**src/rtl/inst_dispatch.sv**
```systemverilog
// Instruction dispatcher: pops a FWFT instruction FIFO and issues to compute
// or transfer channels once dependencies clear, one issue every two cycles.
module inst_dispatch #(
    parameter int INST_LEN  = 220,
    parameter int N_CH      = 4,
    parameter int DEP_LEN   = 8,
    parameter int CNT_W     = 16,
    parameter int STALL_MAX = 1024
) (
    input  logic                         clk,
    input  logic                         rst,
    input  logic [INST_LEN-1:0]          instruct,
    input  logic                         inst_empty,
    output logic                         inst_req,
    input  logic                         comp_idle,
    input  logic [N_CH-1:0]              ch_idle,
    output logic                         comp_conf,
    output logic [N_CH-1:0]              ch_conf,
    output logic [INST_LEN-DEP_LEN-5:0]  payload,
    output logic                         err_illegal,
    output logic                         stall_to,
    output logic [CNT_W-1:0]             stall_cnt,
    output logic [CNT_W-1:0]             issue_cnt
);

    localparam int PW = INST_LEN - 4 - DEP_LEN;
    localparam logic [CNT_W-1:0] STALL_LIM = CNT_W'(STALL_MAX - 1);

    typedef enum logic {S_IDLE, S_GAP} state_t;

    state_t                state_q, state_d;
    logic                  req_q, req_d;
    logic                  comp_q, comp_d;
    logic [N_CH-1:0]       chc_q, chc_d;
    logic [PW-1:0]         pay_q, pay_d;
    logic                  ill_q, ill_d;
    logic                  to_q, to_d;
    logic [CNT_W-1:0]      stall_q, stall_d;
    logic [CNT_W-1:0]      issue_q, issue_d;
    logic [N_CH-1:0]       pend_q, pend_d;
    logic [1:0]            age_q [N_CH];
    logic [1:0]            age_d [N_CH];

    logic [3:0]            typ;
    logic [DEP_LEN-1:0]    dep;
    logic [N_CH-1:0]       eff_idle;
    logic [N_CH-1:0]       ch_sel;
    logic                  all_idle, dep_ok;
    logic                  is_comp, is_ch, is_bar, is_ill;
    logic                  ready, go, stall;
    logic                  unused_ok;

    assign typ       = instruct[3:0];
    assign dep       = instruct[INST_LEN-1 -: DEP_LEN];
    assign unused_ok = ^dep;
    assign eff_idle  = ch_idle & ~pend_q;
    assign all_idle  = (&eff_idle) & comp_idle;

    always_comb begin
        ch_sel = '0;
        for (int j = 0; j < N_CH; j++) begin
            if (typ == 4'(j + 1)) ch_sel[j] = 1'b1;
        end
    end

    assign is_comp = (typ == 4'd0);
    assign is_ch   = |ch_sel;
    assign is_bar  = (typ == 4'd15);
    assign is_ill  = !(is_comp || is_ch || is_bar);

    assign dep_ok = (&(eff_idle | ~dep[N_CH-1:0]))
                  && (!dep[N_CH] || comp_idle)
                  && (!dep[DEP_LEN-1] || all_idle);

    // Illegal words are flushed without waiting on anything.
    assign ready = is_ill
                 || (dep_ok && (is_comp
                               || (is_ch && |(ch_sel & eff_idle))
                               || (is_bar && all_idle)));

    assign go    = (state_q == S_IDLE) && !inst_empty && ready;
    assign stall = (state_q == S_IDLE) && !inst_empty && !ready;

    always_comb begin
        state_d = state_q;
        req_d   = 1'b0;
        comp_d  = 1'b0;
        chc_d   = '0;
        pay_d   = pay_q;
        ill_d   = ill_q;
        to_d    = to_q;
        issue_d = issue_q;
        stall_d = '0;
        pend_d  = pend_q;
        age_d   = age_q;

        // Pending masks the gap before a started engine drops its idle.
        for (int j = 0; j < N_CH; j++) begin
            if (pend_q[j]) begin
                if (!ch_idle[j] || age_q[j] == 2'd2) pend_d[j] = 1'b0;
                else age_d[j] = age_q[j] + 2'd1;
            end
        end

        if (stall) begin
            stall_d = (&stall_q) ? stall_q : stall_q + 1'b1;
            if (stall_q >= STALL_LIM) to_d = 1'b1;
        end

        unique case (state_q)
            S_IDLE: begin
                if (go) begin
                    state_d = S_GAP;
                    req_d   = 1'b1;
                    if (is_comp || is_ch) begin
                        comp_d  = is_comp;
                        chc_d   = ch_sel;
                        pay_d   = instruct[INST_LEN-DEP_LEN-1:4];
                        issue_d = issue_q + 1'b1;
                        for (int j = 0; j < N_CH; j++) begin
                            if (ch_sel[j]) begin
                                pend_d[j] = 1'b1;
                                age_d[j]  = 2'd0;
                            end
                        end
                    end
                    if (is_ill) ill_d = 1'b1;
                end
            end
            S_GAP:   state_d = S_IDLE;
            default: state_d = S_IDLE;
        endcase
    end

    always_ff @(posedge clk) begin
        if (rst) begin
            state_q <= S_IDLE;
            req_q   <= 1'b0;
            comp_q  <= 1'b0;
            chc_q   <= '0;
            pay_q   <= '0;
            ill_q   <= 1'b0;
            to_q    <= 1'b0;
            stall_q <= '0;
            issue_q <= '0;
            pend_q  <= '0;
            for (int j = 0; j < N_CH; j++) age_q[j] <= 2'd0;
        end else begin
            state_q <= state_d;
            req_q   <= req_d;
            comp_q  <= comp_d;
            chc_q   <= chc_d;
            pay_q   <= pay_d;
            ill_q   <= ill_d;
            to_q    <= to_d;
            stall_q <= stall_d;
            issue_q <= issue_d;
            pend_q  <= pend_d;
            for (int j = 0; j < N_CH; j++) age_q[j] <= age_d[j];
        end
    end

    assign inst_req    = req_q;
    assign comp_conf   = comp_q;
    assign ch_conf     = chc_q;
    assign payload     = pay_q;
    assign err_illegal = ill_q;
    assign stall_to    = to_q;
    assign stall_cnt   = stall_q;
    assign issue_cnt   = issue_q;

endmodule

```
**config.mk**
```make
export PLATFORM = ihp-sg13g2
export DESIGN_NAME = inst_dispatch
export DESIGN_NICKNAME = d
export VERILOG_FILES = /design/src/rtl/inst_dispatch.sv
export SDC_FILE = /design/constraint.sdc
export NUM_CORES = 1
export LEC_CHECK = 0
export BUFFER_PORTS_ARGS = -buffer_cell sg13g2_buf_4
export CORE_ASPECT_RATIO = 1.5
export CORE_MARGIN = 20
export CORE_UTILIZATION = 40
export DETAILED_ROUTE_END_ITERATION = 10
export PLACE_DENSITY = 0.73
export SLEW_MARGIN = 10
export SYNTH_ARGS = -nofsm -noshare
export SYNTH_HDL_FRONTEND = slang
export SYNTH_SLANG_ARGS = --single-unit
```
**constraint.sdc**
```tcl
create_clock -name clk -period 1.5 [get_ports clk]
set_input_delay 0.375 -clock clk [delete_from_list [all_inputs] [get_ports clk]]
set_output_delay 0.375 -clock clk [all_outputs]
set_load 0.1 [all_outputs]
```
==> impl_results.md, run 1 <==
* Outcome: finished, violations left
* Failing checks: negative setup slack
* Die area at 0.08296 mm²
* Rel. slew slack at 0.9204
* #FFs+latches synth at 260
* Metal3 WL at 26.23 mm
* First-pass detailed-route iteration total at 4
* CTS Sinks at 260
* Clock latency on the worst-skew pair at 0.26 ns
* Initial DRC count at 640
* Total track usage at 0.1005
* Hold/Removal Path Class: in -> reg
* Final max-slew violation count at 0
* Crit. End Element: flip-flop
* Comb pwr share at 0.063
* DP HPWL at 52.46 mm
* Filler cell count at 2,857
* Core area at 0.06020 mm²
* Hold bufs inserted after CTS at 0
* Final setup fails at 170
* Period minus WS final at 1.590 ns
* Max-Cap Viols at 0
* Pwr Total at 17.53 mW
* Max rail drop VDD at 0.008881 V
* Post-Synthesis Cells at 1,475
* Drt via density at 5.248
* Initial Utilization at 0.4064
* Highest Signal Layer: Metal4
* Total CTS buffers at 42
* CP arrival at 1.72 ns
* N_taps at 0
* Antenna violations before repair at 0
* Crit path launch type: flip-flop
* PortBufs at 473
* Final hold vios at 0
* Most common cell after layout, fill and taps aside: buf_4
* PD cells at 447.2 mW/mm²
* Unique masters post-synth at 33
* Wl on Metal2 at 37.17 mm
* Vias in the first global route at 12,937
* Post-synthesis sequential area ratio at 0.5206
* Switching power at 2.765 mW
* Reg clk slew, reported paths at 0.03 ns
* Remaining antenna violation count after routing at 0
* First-pass GRT wire length at 96.01 mm
* Rows at 79
* RSZ-0062 raised after global routing: yes
* Worst setup margin at -0.09005 ns
* Metal4 WL at 1.667 mm
* Longest Clk Path Bufs at 3
* CTS root buf: buf_16
* CTS tree: done
* Fraction of layout cells with a size suffix above 1 at 0.3022
* Sequential Area at 0.01277 mm²
* Post-route cell area at 0.03919 mm²
* Clk pwr share at 0.399
* Sequential Power Share at 0.538
* Num ports at 476
* Max-fanout violation count at 0
* Layout area overhead at 60.16%
* Area of the multi-input gates at 0.008936 mm²
* Setup Skew at 0.005854 ns
* P_leak at 1707 nW
* CP Class: reg -> reg
* Routed WL per cell at 26.79 µm
* Fmax at 628.9 MHz
* Largest net degree at the start of global routing at 9
* Die width at 241.9 µm
* Crit path required time at 1.63 ns
* Post-DP Area at 0.03499 mm²
* Syn. warnings at 1
* Synth Flop Type: dfrbpq_1
* Die Y at 342.9 µm
* NumNets Final at 2,651
* Final Wtd Congestion at 0.5937
* Commonest cells after routing, fill and taps aside: buf_4, tiehi, dfrbpq_1
* Fin crit share at 1.060
* Pre-CTS setup slack at -0.4908 ns
* Via count at 12,748
* CP max FO at 8
* Post-synthesis average cell area at 16.59 µm²
* Global route overflow at 0
* Ant diodes at 0
* Routed WL at 65.06 mm
* Sw Share at 0.1578
* Post-route DRC violation count at 0
* Syn Std Cell Area at 0.02447 mm²
* Worst Tran Pin Value at 0.1997 ns
* Int Power at 14.76 mW
* H-tree level count at 3
==> layout make-up <==
class | instances | share of cell area
Sequential cell | 260 | 0.3259
Timing Repair Buffer | 782 | 0.3105
Multi-Input combinational cell | 858 | 0.2280
Clock buffer | 49 | 0.05672
Tie cell | 260 | 0.04815
Inverter | 219 | 0.03042
Clock inverter | 1 | 0.0002778
==> through the flow <==
step	cells	hold WS [ns]	utilization	TNS, ns
after floorplan	1734	0.3608	-	-22.79
after global placement	2343	0.2924	0.5797	-61.86
after detailed placement	2355	0.2947	0.5811	-73.66
after CTS	2426	0.2224	0.6436	-7.577
after global routing	2429	0.2339	0.6509	-27.65
final	2429	0.2836	0.6509	-6.208
==> power groups by stage <==
stage	combinational, mW	sequential, mW	clock (mW)
final	1.10	9.43	7.00
after global routing	1.18	9.43	7.35
after CTS	1.06	9.43	7.09
after detailed placement	0.977	9.51	0
after global placement	0.957	9.51	0
after floorplan	0.359	9.57	0
==> cell families after synthesis <==
logic type	Yosys count	synth area share
compound gates	445	0.1966
xor+xnor	12	0.007119
buf+inv	356	0.1182
flops	260	0.5206
mux	16	0.01187
other cells	1	0.0002966
simple gates	385	0.1453
==> path summary, 6_finish.rpt <==
path,startpoint,endpoint,slack [ns],cells after the start
hold reg to reg,stall_to,stall_to,0.31,2
setup reg to reg,pend_q[0],payload[32],-0.09,11
setup / recovery,pend_q[0],payload[32],-0.09,11
hold / removal,instruct[27],payload[23],0.28,3
==> state kept, by name (all words and copies together), names as in the netlist, 4 cells and up <==
register	cells
issue_cnt	16
age_q	8
pend_q	4
stall_cnt	16
payload	208
ch_conf	4
==> synthesized netlist by cell type (5+ instances only) <==
cell	n	area share
a21oi_1	223	0.083
nand2b_1	10	0.0037
nor2b_1	18	0.0067
and2_1	14	0.0052
nand4_1	12	0.0053
a21o_1	209	0.11
o21ai_1	9	0.0033
inv_1	219	0.049
buf_8	32	0.031
nor4_2	5	0.0044
and4_1	5	0.0030
mux2_1	16	0.012
or2_1	5	0.0019
dfrbpq_1	260	0.52
and3_1	6	0.0031
buf_1	70	0.021
nand2_1	14	0.0042
nor2_1	43	0.013
nor3_1	12	0.0044
xor2_1	9	0.0053
buf_2	30	0.011
nand3_1	232	0.086
==> critical path, cell delays in order, from the launching register on <==
cell,delay (ns)
dfrbpq_1,0.17
nand2b_2,0.15
nor4_2,0.15
nand2_1,0.11
a221oi_1,0.22
buf_8,0.16
buf_16,0.09
buf_16,0.08
buf_16,0.08
buf_16,0.07
nand3_1,0.08
a21oi_1,0.09
==> what timing repair did <==
action	CTS	global route
setup buffers	22	5
resized for setup	116	43
cloned	0	0
pin swaps	165	91
setup endpoints to repair	204	244
==> layer usage <==
metal	vias to the layer above	GRT usage
Metal1	6825	-
Metal3	267	0.1445
Metal4	0	0.001254
Metal5	-	0
Metal2	5656	0.2697
Power figures use the tool's default switching activity.
==> run 2, diff against run 1 <==
--- a/config.mk
+++ b/config.mk
@@ -8,9 +8,9 @@
 export BUFFER_PORTS_ARGS = -buffer_cell sg13g2_buf_4
 export CORE_ASPECT_RATIO = 1.5
 export CORE_MARGIN = 20
-export CORE_UTILIZATION = 40
+export CORE_UTILIZATION = 35
 export DETAILED_ROUTE_END_ITERATION = 10
-export PLACE_DENSITY = 0.73
+export PLACE_DENSITY = 0.66
 export SLEW_MARGIN = 10
 export SYNTH_ARGS = -nofsm -noshare
 export SYNTH_HDL_FRONTEND = slang
==> run 2 against run 1 <==
The run still ends with negative setup slack unresolved. Total power increased by 0.59%. Fmax fell by 4.7%. Clock skew down 0.0021 ns. Register-to-register slack got worse by 0.08 ns. Clock power increased by 0.7%. Sequential power barely moved. Non-clock buffer count up 15. Worst setup slack worse by 0.079 ns. Combinational power increased by 5%. Cell count grew 0.62%.
==> impl_results.md, run 2 (synthesized netlist as in run 1, its figures left out) <==
* Max-Cap Viols at 0
* CTS root buf: buf_16
* Initial DRC count at 546
* Reg clk slew, reported paths at 0.02 ns
* Worst hold path startpoint: instruct[150]
* PD cells at 441.5 mW/mm²
* PortBufs at 473
* Sequential Area at 0.01277 mm²
* Worst hold margin at 0.2802 ns
* Post-Route Setup TNS at -14.65 ns
* Fin crit share at 1.113
* Failing checks: negative setup slack
* Worst Tran Pin Value at 0.2125 ns
* Largest net degree at the start of global routing at 9
* Area of the multi-input gates at 0.008999 mm²
* Remaining antenna violation count after routing at 0
* Rel. slew slack at 0.9153
* CP arrival at 1.81 ns
* CTS Sinks at 260
* P_leak at 2179 nW
* Routed WL per cell at 26.56 µm
* Initial Utilization at 0.3575
* Layout area overhead at 63.19%
* Crit. End Element: flip-flop
* Final hold vios at 0
* Hold path cells at 3
* Worst reg2reg setup slack at -0.17 ns
* Total track usage at 0.08986
* Via count at 12,430
* CTS tree: done
* Antenna violations before repair at 0
* First-pass GRT wire length at 95.72 mm
* First-pass detailed-route iteration total at 6
* NumNets Final at 2,666
* Worst r2r path cells at 12
* H-tree level count at 3
* Outcome: finished, violations left
* Post-Layout Cell Count at 2,444
* Rows at 84
* Hold/Removal Path Class: in -> reg
* Num ports at 476
* Final setup fails at 235
* Vias in the first global route at 13,026
* Max rail drop VDD at 0.006164 V
* CP max FO at 8
* N_taps at 0
* Placed instance count at 2,371
* Max-fanout violation count at 0
* Ant diodes at 0
* Setup Skew at 0.003801 ns
* Die width at 255.9 µm
* Core area at 0.06843 mm²
* Routed WL at 64.91 mm
* Crit path launch type: flip-flop
* RSZ-0062 raised after global routing: yes
* Global route overflow at 0
* Most common cell after layout, fill and taps aside: buf_4
* Final max-slew violation count at 0
* End of the worst hold path: payload[146]
* Reg-to-Reg End: payload[42]
* Final Wtd Congestion at 0.6063
* Period minus WS final at 1.669 ns
* Die Y at 363.8 µm
* Commonest cells after routing, fill and taps aside: buf_4, tiehi, dfrbpq_1
* Longest Clk Path Bufs at 3
* CP Class: reg -> reg
* Post-route DRC violation count at 0
* Crit path required time at 1.64 ns
* Fmax at 599.1 MHz
* Post-route cell area at 0.03993 mm²
* Total CTS buffers at 42
* Clock latency on the worst-skew pair at 0.27 ns
* Worst setup margin at -0.1691 ns
* DP HPWL at 52.32 mm
* Filler cell count at 3,562
* Post-DP Area at 0.03525 mm²
* Worst R2R Start: pend_q[3]
* Largest register FFs at 208
* Fraction of layout cells with a size suffix above 1 at 0.3122
* Drt via density at 5.086
* Die area at 0.09309 mm²
## run 2: changes by cell type in the layout (fill, tap and decap cells not counted), moves of 2 or more
cell     before  now
nor2_1       43   33
nor3_2        2    4
nor3_1       10    8
nor4_2        5    7
nor2b_2       0    2
buf_8        63   73
nor2b_1      18   16
buf_2        46   42
a21oi_1     208  211
a21oi_2      15   12
nor4_1        3    1
nor2_2        0   10
buf_16       99  110
## run 2: what timing repair did
action	CTS	global route
pin swaps	213	128
gates resized for setup	102	102
hold buffers	0	0
setup buffers	13	13
setup endpoints to repair	214	247
## run 2: where the power goes
| group | internal [mW] | total (mW) | switching (mW) |
|---|---|---|---|
| sequential | 9.42 | 9.43 | 0.00795 |
| clock | 4.75 | 7.05 | 2.29 |
| combinational | 0.629 | 1.15 | 0.522 |
| total | 14.8 | 17.6 | 2.82 |
## run 2: worst max-delay path, stage by stage (launching register included)
cell and delay, ns:
dfrbpq_2 0.18, nand2b_2 0.12, nor4_2 0.17, nand3_1 0.13, a221oi_1 0.21, buf_4 0.17
buf_16 0.08, buf_16 0.07, buf_16 0.07, buf_16 0.07, buf_16 0.06, nand3_1 0.09
a21oi_1 0.10
## run 2: routing by layer
| metal | vias to the layer above | GRT usage | wire length, µm |
|---|---|---|---|
| Metal1 | 6852 | - | - |
| Metal2 | 5428 | 0.2178 | 33930 |
| Metal3 | 148 | 0.1484 | 30080 |
| Metal4 | 2 | 0.00009303 | 885 |
| Metal5 | - | 0 | 14 |
## run 2: worst max-delay path by stage
stage / to / cells past startpoint / slack, ns / from
6_report: payload[42] / 12 / -0.17 / pend_q[3]
5_1_grt: payload[42] / 12 / -0.29 / pend_q[0]
4_1_cts: payload[79] / 11 / -0.10 / pend_q[3]
3_5_place_dp: payload[25] / 11 / -0.49 / instruct[2]
3_3_place_gp: payload[13] / 10 / -0.35 / ch_idle[0]
2_1_floorplan: issue_cnt[12] / 11 / -0.14 / instruct[2]
## run 2: metrics by stage
stage	utilization	setup slack [ns]	total power, mW
finish	0.5835	-0.1691	17.63
global route	0.5835	-0.2910	18.10
CTS	0.5665	-0.1009	17.66
detailed placement	0.5151	-0.4922	10.52
global placement	0.5146	-0.3486	10.51
floorplan	-	-0.1380	9.924
## run 2: area by class of cell
| class | instances | area share |
|---|---|---|
| inverters | 219 | 0.02986 |
| repair buffers | 797 | 0.3217 |
| clock inverters | 1 | 0.0002727 |
| tie cells | 260 | 0.04726 |
| multi-input cells | 858 | 0.2254 |
| flip-flops and latches | 260 | 0.3198 |
| clock buffers | 49 | 0.05567 |
==> run 3, diff against run 2 <==
==> constraint.sdc (replaced) <==
create_clock -name clk -period 1.4 [get_ports clk]
set_input_delay 0.35 -clock clk [delete_from_list [all_inputs] [get_ports clk]]
set_output_delay 0.35 -clock clk [all_outputs]
set_load 0.1 [all_outputs]
==> run 3 against run 2 <==
The run still ends with negative setup slack unresolved. Via count increased by 1.3%. Flip-flop and latch count unchanged. Core utilization increased by 1.0 points. Final area increased by 1.7%. Fmax decreased by 0.27%. Register-to-register slack got worse by 0.10 ns. Sequential share of layout area decreased by 0.54 points. Routed wire length increased by 2.5%. Cell count increased by 0.74%. Count of clock-buffer cells in the layout unchanged.
==> impl_results.md, run 3 (synthesized netlist as in run 1, its figures left out) <==
* Outcome: finished, violations left
* Failing checks: negative setup slack
* Via count at 12,592
* PortBufs at 473
* Most common cell after layout, fill and taps aside: buf_4
* Crit. End Element: flip-flop
* Rows at 84
* DP HPWL at 53.33 mm
* P_leak at 2159 nW
* First-pass detailed-route iteration total at 4
* Final hold vios at 0
* CP top delay family: buffers and inverters
* Die width at 255.9 µm
* Slowest CP cell: a221oi_1
* Pre-CTS setup slack at -1.123 ns
* Max-fanout violation count at 0
* CTS Sinks at 260
* Global route overflow at 0
* Total CTS buffers at 42
* CTS root buf: buf_16
* Max-Cap Viols at 0
* Num ports at 476
* Remaining antenna violation count after routing at 0
* NumNets Final at 2,684
* Initial DRC count at 507
* H-tree level count at 3
* Core area at 0.06843 mm²
* Worst R2R Start: pend_q[0]
* Period minus WS final at 1.674 ns
* Routed WL at 66.54 mm
* CP max FO at 8
* Hold bufs inserted after CTS at 0
* Fraction of layout cells with a size suffix above 1 at 0.3197
* N_taps at 0
* CP arrival at 1.82 ns
* PD cells at 465.2 mW/mm²
* Final max-slew violation count at 0
* Fin crit share at 1.195
* Initial Utilization at 0.3575
* Largest net degree at the start of global routing at 9
* First-pass GRT wire length at 97.96 mm
* Routed WL per cell at 27.03 µm
* CP Class: reg -> reg
* CTS tree: done
* Commonest cells after routing, fill and taps aside: buf_4, tiehi, dfrbpq_1
* Antenna violations before repair at 0
* Largest register FFs at 208
* Setup Skew at 0.008839 ns
* Worst Tran Pin Value at 0.2033 ns
* Final Core Density at 0.5937
* Crit path launch type: flip-flop
* Worst setup margin at -0.2735 ns
* Final setup fails at 241
* Max stage delay on crit path at 0.20 ns
* Die Y at 363.8 µm
* Layout area overhead at 66.04%
* Drt via density at 5.115
* Total track usage at 0.09194
* Worst Path Buf+Inv at 7
* Reg clk slew, reported paths at 0.03 ns
* Clock latency on the worst-skew pair at 0.27 ns
* Crit-path cells: nand2b_2 -> buf_8 -> nor4_2 -> nor4_2 -> a221oi_1 -> buf_2 -> buf_16 -> buf_16 -> buf_16 -> buf_16 -> buf_16 -> nand3_1 -> a21oi_1
* Post-route DRC violation count at 0
* Final Wtd Congestion at 0.6044
* Cell repeated most along the worst path: buf_16
* RSZ-0062 raised after global routing: yes
* Die area at 0.09309 mm²
* Worst hold path startpoint: rst
* Crit path required time at 1.54 ns
* Hold/Removal Path Class: in -> reg
* CP Launch Point: pend_q[0]
* Max rail drop VDD at 0.01484 V
* Longest Clk Path Bufs at 3
* Rel. slew slack at 0.9189
* Ant diodes at 0
* Vias in the first global route at 13,326
* Fmax at 597.5 MHz
run 3: path summary, 6_finish.rpt:
kind             endpoint  slack, ns  cells past startpoint
max reg2reg   payload[43]      -0.27                     13
max           payload[43]      -0.27                     13
min reg2reg  stall_cnt[5]       0.30                      2
min          payload[201]       0.24                      2
run 3: metal layers:
layer | GRT usage | vias to the layer above | wire [µm]
Metal2 | 0.2189 | 5544 | 34380
Metal3 | 0.1546 | 150 | 31280
Metal4 | 0.0006047 | 4 | 864
Metal1 | - | 6894 | -
Metal5 | 0 | - | 9
run 3: what timing repair did:
| item | CTS | global route |
|---|---|---|
| setup buffers | 28 | 15 |
| gates resized for setup | 162 | 89 |
| endpoints found under the setup margin | 253 | 259 |
| pin swaps | 285 | 196 |
| endpoints found under the hold margin | 0 | 0 |
run 3: area by class of cell:
class                           count  area [µm²]
Inverter                          219        1192
Fill cell                        3511       27810
Tie cell                          260        1887
Timing Repair Buffer              815       13460
Multi-Input combinational cell    858        9079
Sequential cell                   260       12770
Clock buffer                       49        2223
Clock inverter                      1       10.89
run 3: power breakdown:
part | total, mW | switching [mW] | internal (mW)
combinational | 1.27 | 0.571 | 0.695
sequential | 10.1 | 0.00837 | 10.1
clock | 7.53 | 2.43 | 5.09
run 3: worst reg2reg max path: cells and delay by family, from the launching register on:
| family | cells | stage delay (ns) |
|---|---|---|
| AND/OR/NAND/NOR | 4 | 0.45 |
| buffers and inverters | 7 | 0.64 |
| flip-flops | 1 | 0.17 |
| AO/OA/AOI/OAI | 2 | 0.29 |
run 3: metrics by stage:
stage / instance area (µm²) / instances / setup TNS (ns) / power [mW] / hold WS (ns)
2_1_floorplan: 26930 / 1734 / -40.75 / 10.63 / 0.3608
3_3_place_gp: 35180 / 2366 / -80.84 / 11.25 / 0.2881
3_5_place_dp: 35260 / 2377 / -122.00 / 11.27 / 0.2974
4_1_cts: 39690 / 2454 / -44.19 / 18.95 / 0.1966
5_1_grt: 40630 / 2462 / -70.61 / 19.39 / 0.1630
6_report: 40630 / 2462 / -44.91 / 18.90 / 0.2399
